File: src/rtl/fetch_stage.sv
// Instruction-fetch stage: PC ownership, single-outstanding imem requests, IF/ID register.
// Optional stall-cycle counter enabled with `define FETCH_STAGE_PERF_EN.
module fetch_stage #(
  parameter int unsigned     PC_W     = 16,
  parameter int unsigned     INSTR_W  = 16,
  parameter logic [PC_W-1:0] RESET_PC = '0
) (
  input  logic               clk,
  input  logic               rst_n,
  input  logic               pc_write,
  input  logic               ifid_write,
  input  logic               branch_taken,
  input  logic [PC_W-1:0]    branch_target,
  output logic               imem_req,
  output logic [PC_W-1:0]    imem_addr,
  input  logic               imem_valid,
  input  logic [INSTR_W-1:0] imem_rdata,
  output logic               if_id_valid,
  output logic [INSTR_W-1:0] if_id_instr,
  output logic [PC_W-1:0]    if_id_pc,
  output logic [3:0]         if_id_rs,
  output logic [3:0]         if_id_rt
`ifdef FETCH_STAGE_PERF_EN
  ,
  output logic [15:0]        stall_cycles
`endif
);

  typedef enum logic [1:0] {ISSUE, WAIT, HOLD, DROP} state_t;

  state_t               r_state;
  logic [PC_W-1:0]      r_pc;
  logic                 r_req;
  logic [INSTR_W-1:0]   r_buf;
  logic                 r_ifid_valid;
  logic [INSTR_W-1:0]   r_ifid_instr;
  logic [PC_W-1:0]      r_ifid_pc;

  logic                 w_advance;
  logic [PC_W-1:0]      w_pc_inc;
  logic                 w_deliver;
  logic [INSTR_W-1:0]   w_word;

  assign w_advance = pc_write & ifid_write;
  assign w_pc_inc  = r_pc + PC_W'(1);

  // A word reaches IF/ID either straight off the bus or from the hold buffer.
  always_comb begin
    w_deliver = 1'b0;
    w_word    = r_buf;
    if (!branch_taken && w_advance) begin
      if (r_state == WAIT && imem_valid) begin
        w_deliver = 1'b1;
        w_word    = imem_rdata;
      end else if (r_state == HOLD) begin
        w_deliver = 1'b1;
      end
    end
  end

  // Fetch FSM; redirect wins in every state, r_req tracks entry into ISSUE.
  always_ff @(posedge clk or negedge rst_n) begin
    if (!rst_n) begin
      r_state <= ISSUE;
      r_pc    <= RESET_PC;
      r_req   <= 1'b1;
      r_buf   <= '0;
    end else begin
      case (r_state)
        ISSUE: begin
          r_req <= 1'b0;
          if (branch_taken) begin
            r_pc    <= branch_target;
            r_state <= DROP;
          end else begin
            r_state <= WAIT;
          end
        end
        WAIT: begin
          if (branch_taken) begin
            r_pc <= branch_target;
            if (imem_valid) begin
              r_state <= ISSUE;
              r_req   <= 1'b1;
            end else begin
              r_state <= DROP;
            end
          end else if (imem_valid) begin
            if (w_advance) begin
              r_pc    <= w_pc_inc;
              r_state <= ISSUE;
              r_req   <= 1'b1;
            end else begin
              r_buf   <= imem_rdata;
              r_state <= HOLD;
            end
          end
        end
        HOLD: begin
          if (branch_taken) begin
            r_pc    <= branch_target;
            r_state <= ISSUE;
            r_req   <= 1'b1;
          end else if (w_advance) begin
            r_pc    <= w_pc_inc;
            r_state <= ISSUE;
            r_req   <= 1'b1;
          end
        end
        DROP: begin
          if (branch_taken) begin
            r_pc <= branch_target;
          end
          // A response landing together with a redirect still drains the stale request.
          if (imem_valid) begin
            r_state <= ISSUE;
            r_req   <= 1'b1;
          end
        end
        default: begin
          r_state <= ISSUE;
          r_req   <= 1'b1;
        end
      endcase
    end
  end

  // IF/ID: flush on redirect, hold when stalled, otherwise load a word or a bubble.
  always_ff @(posedge clk or negedge rst_n) begin
    if (!rst_n) begin
      r_ifid_valid <= 1'b0;
      r_ifid_instr <= '0;
      r_ifid_pc    <= '0;
    end else if (branch_taken) begin
      r_ifid_valid <= 1'b0;
      r_ifid_instr <= '0;
    end else if (ifid_write) begin
      if (w_deliver) begin
        r_ifid_valid <= 1'b1;
        r_ifid_instr <= w_word;
        r_ifid_pc    <= r_pc;
      end else begin
        r_ifid_valid <= 1'b0;
        r_ifid_instr <= '0;
      end
    end
  end

  assign imem_req    = r_req;
  assign imem_addr   = r_pc;
  assign if_id_valid = r_ifid_valid;
  assign if_id_instr = r_ifid_instr;
  assign if_id_pc    = r_ifid_pc;
  assign if_id_rs    = r_ifid_instr[7:4];
  assign if_id_rt    = r_ifid_instr[3:0];

`ifdef FETCH_STAGE_PERF_EN
  logic [15:0] r_stall_cnt;

  // Saturating count of cycles spent holding a word or with IF/ID frozen.
  always_ff @(posedge clk or negedge rst_n) begin
    if (!rst_n) begin
      r_stall_cnt <= '0;
    end else if ((r_state == HOLD || !ifid_write) && r_stall_cnt != 16'hFFFF) begin
      r_stall_cnt <= r_stall_cnt + 16'd1;
    end
  end

  assign stall_cycles = r_stall_cnt;
`endif

endmodule
File: config.mk
export PLATFORM = ihp-sg13g2
export DESIGN_NAME = fetch_stage
export DESIGN_NICKNAME = d
export VERILOG_FILES = /design/src/rtl/fetch_stage.sv
export SDC_FILE = /design/constraint.sdc
export NUM_CORES = 1
export LEC_CHECK = 0
export CAP_MARGIN = 20
export CORE_MARGIN = 22
export CORE_UTILIZATION = 45
export DETAILED_ROUTE_END_ITERATION = 10
export DONT_BUFFER_PORTS = 1
export GPL_TIMING_DRIVEN = 0
export MAX_ROUTING_LAYER = Metal4
export PLACE_DENSITY = 0.59
export RECOVER_POWER = 25
export SLEW_MARGIN = 20
export SYNTH_ARGS = -nofsm -noshare
export SYNTH_HDL_FRONTEND = slang
export SYNTH_SLANG_ARGS = --single-unit
File: constraint.sdc
create_clock -name clk -period 3.15 [get_ports clk]
set_input_delay 0 -clock clk [delete_from_list [all_inputs] [get_ports clk]]
set_output_delay 0 -clock clk [all_outputs]
set_load 0.02 [all_outputs]
==> results.json, run 1 <==
{
  "status": "finished, violations left",
  "maxCapViolCount": 0,
  "min_period_ps": 1680,
  "use_metal2_pct": 17.7,
  "worstRegToRegCells": 8,
  "p_int_uw": 2320,
  "clk_latency_ps": 340,
  "grt_use_total_pct": 9.86,
  "cp_cell_sequence": "xor2_1 -> nand2b_1 -> buf_1 -> buf_1 -> nor4_1 -> a21oi_1 -> dlygate4sd3_1 -> o21ai_1",
  "synthSimpleGateAreaFrac_pct": 8.93,
  "antenna_found_initial": 0,
  "place.gp.congestion": 0.622,
  "path_class": "reg2reg",
  "post_layout_nonfiller_instances": 386,
  "p_sw_share_pct": 26.7,
  "fmax_ghz": 0.595,
  "cts_sinks": 68,
  "synthXorXnorAreaFrac_pct": 0.252,
  "drcViolationCount": 0,
  "hold_buffers": 40,
  "io_pins": 96,
  "start_util_pct": 46.7,
  "rr_endpoint": "imem_addr[2]",
  "synth_top_area_share_pct": 57.7,
  "crit_family": "buffers and inverters",
  "hold_class": "in2reg",
  "path_max_fanout": 8,
  "drv_slew": 0,
  "holdPathEnd": "if_id_instr[1]",
  "overflow": 0,
  "die_area_um2": 24700,
  "drt_iter0_markers": 136,
  "p_clk_share_pct": 20.5,
  "diodes": 0,
  "critical_path_arrival_ps": 1890,
  "holdPathStages": 5,
  "synth_compound_area_share_pct": 12.2,
  "pwr-share-seq_pct": 61.1,
  "timing.rr.start": "r_state[0]",
  "violations": "fanout limit",
  "clock_skew_ps": 9.41,
  "die_w_um": 157,
  "synth_area_leader_cell": "dfrbpq_1",
  "cpMostUsedCell": "buf_1",
  "ys.flop_type": "dfrbpq_1",
  "ir_drop_mv": 2.68,
  "p_sw_uw": 847,
  "endpoint_kind": "flip-flop",
  "hold_violations": 0,
  "synth_warnings": 1,
  "rrSetupSlack_ps": 1470,
  "finalSetupViolations": 0,
  "tightest_slew_ps": 378,
  "grt_pass1_vias": 2630,
  "metal3_usage_pct": 11.2,
  "wire_per_inst_um": 33.4,
  "cp_slowest_cell": "dlygate4sd3_1",
  "htreeDepth": 4,
  "cp-start-kind": "flip-flop",
  "hpwl_mm": 8.96,
  "synth_area_um2": 5770,
  "clk_pin_slew_ps": 30,
  "synthTopCellsByArea": "dfrbpq_1 58%, mux2_1 15%, a22oi_1 4.9%",
  "dp.cells": 305,
  "viasPerCell": 6.50,
  "drv_fanout": 1,
  "synth_top_cells_by_count": "68 x dfrbpq_1, 48 x mux2_1, 27 x inv_1, 26 x a22oi_1, 21 x o21ai_1",
  "root_buffer": "buf_4",
  "required_ps": 3350,
  "taps": 0,
  "wl_metal3_mm": 5.90,
  "synth-seq-cells": 68,
  "area_growth_pct": 22.3,
  "synth_nets": 331,
  "dieHeight_um": 157,
  "cellPowerDensity_nw_per_um2": 449,
  "synthMuxAreaShare_pct": 15.4,
  "cts_made_buffers": 17,
  "combPwrFrac_pct": 18.4,
  "tns_ps": 0,
  "metal2_length_mm": 6.70,
  "period_share_pct": 53.3,
  "syn_inst": 293,
  "yosysMostFrequentCell": "dfrbpq_1",
  "syn_area_per_cell_um2": 19.7,
  "rsz0062_at_grt": "false",
  "routed-wl-metal4_um": 290,
  "max-clock-path-buffers": 2,
  "grt_start_max_net_pins": 69,
  "ant_nets": 0,
  "synth_cell_types": 28,
  "nets": 414,
  "firstDrtPassIters": 4,
  "portBuffers": 0,
  "vias": 2510,
  "cts_tree": "done",
  "crit_path_max_incr_delay_ps": 390,
  "relSlewSlack_pct": 84.9,
  "ctsResizeCount": 0,
  "grt_pass1_wl_mm": 18.9,
  "crit_buf_inv": 3,
  "grt-busiest-layer": "Metal2",
  "num_rows": 29,
  "cts_setup_buffers": 0,
  "hp-start": "ifid_write",
  "metal4_usage_pct": 0.209,
  "seq_area_frac_synth_pct": 57.7,
  "synth_comb_area_leader": "multiplexers",
  "coreArea_um2": 12400,
  "drt-total-wl_mm": 12.9,
  "drive_above_1_share_pct": 6.74,
  "p_leak_uw": 0.384
}
## flip-flops by register name (all words and copies together), names as in the netlist
signal	cells
imem_req	1
if_id_pc	16
if_id_instr	16
imem_addr	16
r_buf	16
r_state	2
if_id_valid	1
## through the flow
stage	hold slack, ps	power [uW]	util, %	setup slack (ps)	cell area (um2)
floorplan	75.6	2300	-	1920	5770
detailed placement	82.3	2480	47.4	1480	5860
CTS	56.6	3200	56.4	1260	6970
finish	56.9	3170	57.1	1470	7060
global placement	81.8	2460	46.7	1580	5770
global route	50.2	3320	57.1	1310	7060
## cell type report
cell class / instances / area, um2
Fill cell: 626 / 5310
Buffer: 22 / 167
Clock inverter: 12 / 65.3
Inverter: 27 / 147
Timing Repair Buffer: 64 / 827
Multi-Input combinational cell: 176 / 2130
Clock buffer: 17 / 392
Sequential cell: 68 / 3330
## routing by layer
| layer | up-vias | share of wire (%) |
|---|---|---|
| Metal3 | 54 | 46 |
| Metal1 | 1263 | - |
| Metal2 | 1193 | 52 |
| Metal5 | - | 0 |
| Metal4 | 0 | 2.2 |
## power groups by stage
stage | Combinational [uW] | Clock (uW) | Sequential [uW]
5_1_grt | 645 | 698 | 1980
6_report | 583 | 651 | 1940
4_1_cts | 577 | 660 | 1960
3_3_place_gp | 497 | 0 | 1960
2_1_floorplan | 428 | 0 | 1870
3_5_place_dp | 521 | 0 | 1960
## cell families (layout without fill, tap and decap cells)
logic type / count (synthesis) / in the layout
AO/OA/AOI/OAI: 71 / 71
flip-flops: 68 / 68
AND/OR/NAND/NOR: 55 / 55
multiplexers: 49 / 49
buffers and inverters: 49 / 142
XOR/XNOR: 1 / 1
## cells in the final DEF, fill, tap and decap left out, drive strengths merged, types with 3 or more instances in the layout
master       instances
o21ai               21
mux2                49
nand3                8
nand4                5
buf                 63
inv                 39
a22oi               26
dfrbpq              68
dlygate4sd3         40
nand2b               5
or2                  5
nor4                 3
nor2b                3
nor2                 8
nor3                 3
nand2               11
a21o                 4
a21oi               20
## worst max path at each step
stage                       from              to  depth (start not counted)
floorplan           imem_addr[2]   imem_addr[15]                          5
global placement    imem_addr[1]   imem_addr[15]                          5
detailed placement    r_state[0]  if_id_instr[9]                          7
CTS                        rst_n     if_id_pc[1]                          1
global route          r_state[0]  if_id_instr[9]                          7
finish                r_state[0]    imem_addr[2]                          8
## worst reg2reg max path: stages (launching register included)
cell and delay (ps):
dfrbpq_1 260, xor2_1 160, nand2b_1 170, buf_1 140
buf_1 170, nor4_1 170, a21oi_1 60, dlygate4sd3_1 390
o21ai_1 40
No activity file was read; power rests on OpenSTA's default activity.
==> inputs of run 2 (changes only) <==
PLACE_DENSITY = 0.62   (was 0.59)
clock period = 1.49 ns   (was 3.15 ns; I/O delays follow)
==> run 2 against run 1 <==
  * The run still ends with fanout limit unresolved
  * Utilization is 0.23 points lower
  * Fmax rose by 19%
  * Sequential share of layout area increased by 0.20 points
==> results.json, run 2 (synthesis gave the netlist of run 1 again) <==
{
  "wire_per_inst_um": 33.6,
  "dieHeight_um": 157,
  "metal2_length_mm": 6.81,
  "num_rows": 29,
  "ant_nets": 0,
  "drt-total-wl_mm": 12.8,
  "clk_latency_ps": 330,
  "antenna_found_initial": 0,
  "finalSetupViolations": 0,
  "start_util_pct": 46.7,
  "ir_drop_mv": 6.43,
  "nets": 408,
  "clock_skew_ps": 1.99,
  "critical_path_arrival_ps": 1630,
  "grt_use_total_pct": 10.0,
  "path_max_fanout": 8,
  "diodes": 0,
  "post_layout_nonfiller_instances": 380,
  "coreArea_um2": 12400,
  "n_fill_cell": 662,
  "endpoint_kind": "flip-flop",
  "firstDrtPassIters": 4,
  "area_growth_pct": 21.8,
  "relSlewSlack_pct": 62.0,
  "taps": 0,
  "hold_class": "in2reg",
  "mostFrequentLayoutCell": "dfrbpq_1",
  "cts_sinks": 68,
  "drt_iter0_markers": 79,
  "p_sw_uw": 1800,
  "portBuffers": 0,
  "maxCapViolCount": 0,
  "clk_pin_slew_ps": 30,
  "pwr-share-seq_pct": 61.2,
  "drv_slew": 0,
  "tightest_slew_ps": 953,
  "root_buffer": "buf_4",
  "holdPathStages": 4,
  "rr_endpoint": "if_id_pc[7]",
  "highest_layer": "Metal4",
  "path_class": "reg2reg",
  "p_clk_share_pct": 20.3,
  "p_int_uw": 4920,
  "grt_start_max_net_pins": 69,
  "holdPathEnd": "imem_req",
  "p_leak_uw": 0.380,
  "cp-start-kind": "flip-flop",
  "viasPerCell": 6.34,
  "tns_ps": 0,
  "grt_pass1_vias": 2556,
  "required_ps": 1700,
  "violations": "fanout limit",
  "io_pins": 96,
  "final_cell_mix": "68 x dfrbpq_1, 48 x mux2_1, 39 x inv_1",
  "rrSetupSlack_ps": 70,
  "drv_fanout": 2,
  "htreeDepth": 4,
  "status": "finished, violations left",
  "totalPowerFinal_uw": 6710,
  "drcViolationCount": 0,
  "dp.cells": 305,
  "fmax_ghz": 0.706,
  "vias": 2411,
  "grt_pass1_wl_mm": 19.1,
  "hpwl_mm": 9.07,
  "die_w_um": 157,
  "routed-wl-metal4_um": 241,
  "place.gp.congestion": 0.699,
  "cellPowerDensity_nw_per_um2": 955,
  "cts_made_buffers": 17,
  "drive_above_1_share_pct": 10.3,
  "timing.rr.start": "r_state[0]",
  "die_area_um2": 24700,
  "worstRegToRegCells": 7,
  "max-clock-path-buffers": 2,
  "combPwrFrac_pct": 18.5,
  "cts_tree": "done",
  "overflow": 0,
  "min_period_ps": 1420,
  "p_sw_share_pct": 26.7,
  "hp-start": "pc_write",
  "period_share_pct": 95.1,
  "hold_violations": 0,
  "wl_metal3_mm": 5.72
}
==> run 2: how the worst max path moves through the flow <==
stage | from | to | slack (ps) | cells after the start
final | r_state[0] | if_id_pc[7] | 70 | 7
after global routing | r_state[0] | imem_addr[7] | -0.6 | 7
after CTS | r_state[0] | r_buf[13] | 4 | 6
after detailed placement | r_state[0] | if_id_instr[13] | -200 | 7
after global placement | imem_addr[0] | imem_addr[15] | -30 | 5
after floorplan | imem_addr[2] | imem_addr[15] | 260 | 5
==> run 2: final cells by class <==
cell class,instances,area [um2],area share (%)
inverters,27,147,2.09
repair buffers,58,791,11.3
clock buffers,17,392,5.58
plain buffers,22,169,2.40
multi-input cells,176,2130,30.3
clock inverters,12,65.3,0.930
flip-flops and latches,68,3330,47.4
==> run 2: power by group through the flow <==
stage                     Sequential [uW]  Clock, uW  Combinational [uW]
after floorplan                      3950          0                 904
after global placement               4130          0                1040
after detailed placement             4150          0                1110
after CTS                            4130       1390                1180
after global routing                 4200       1460                1370
final                                4110       1360                1240
==> run 2: per-layer routing <==
metal | vias up | GRT usage [%]
Metal3 | 43 | 11.4
Metal2 | 1120 | 18.1
Metal4 | 0 | 0.114
Metal1 | 1248 | -
Metal5 | - | -
==> run 2: timing repair <==
| action | in CTS | in global routing |
|---|---|---|
| setup buffers | 3 | 5 |
| gates resized for setup | 2 | 7 |
| hold endpoints to repair | 119 | 68 |
| pin swaps | 3 | 3 |
| endpoints found under the setup margin | 12 | 28 |
| hold buffers | 36 | 2 |
==> run 2: stage by stage <==
step	hold WS [ps]	setup slack, ps	utilization, %	area, um2
after floorplan	75.6	261	-	5770
after global placement	81.5	-28.8	46.7	5770
after detailed placement	82.5	-200	47.4	5860
after CTS	-184	3.84	56.1	6930
after global routing	12.4	-0.619	56.8	7030
final	14.2	72.9	56.8	7030
==> run 2: worst max-delay path, cell delays in order (launching register included) <==
cell and delay, ps:
dfrbpq_1 260, nand3b_1 170, a21o_1 190, nor2_2 120, buf_8 110, buf_2 100, buf_2 160, mux2_1 190
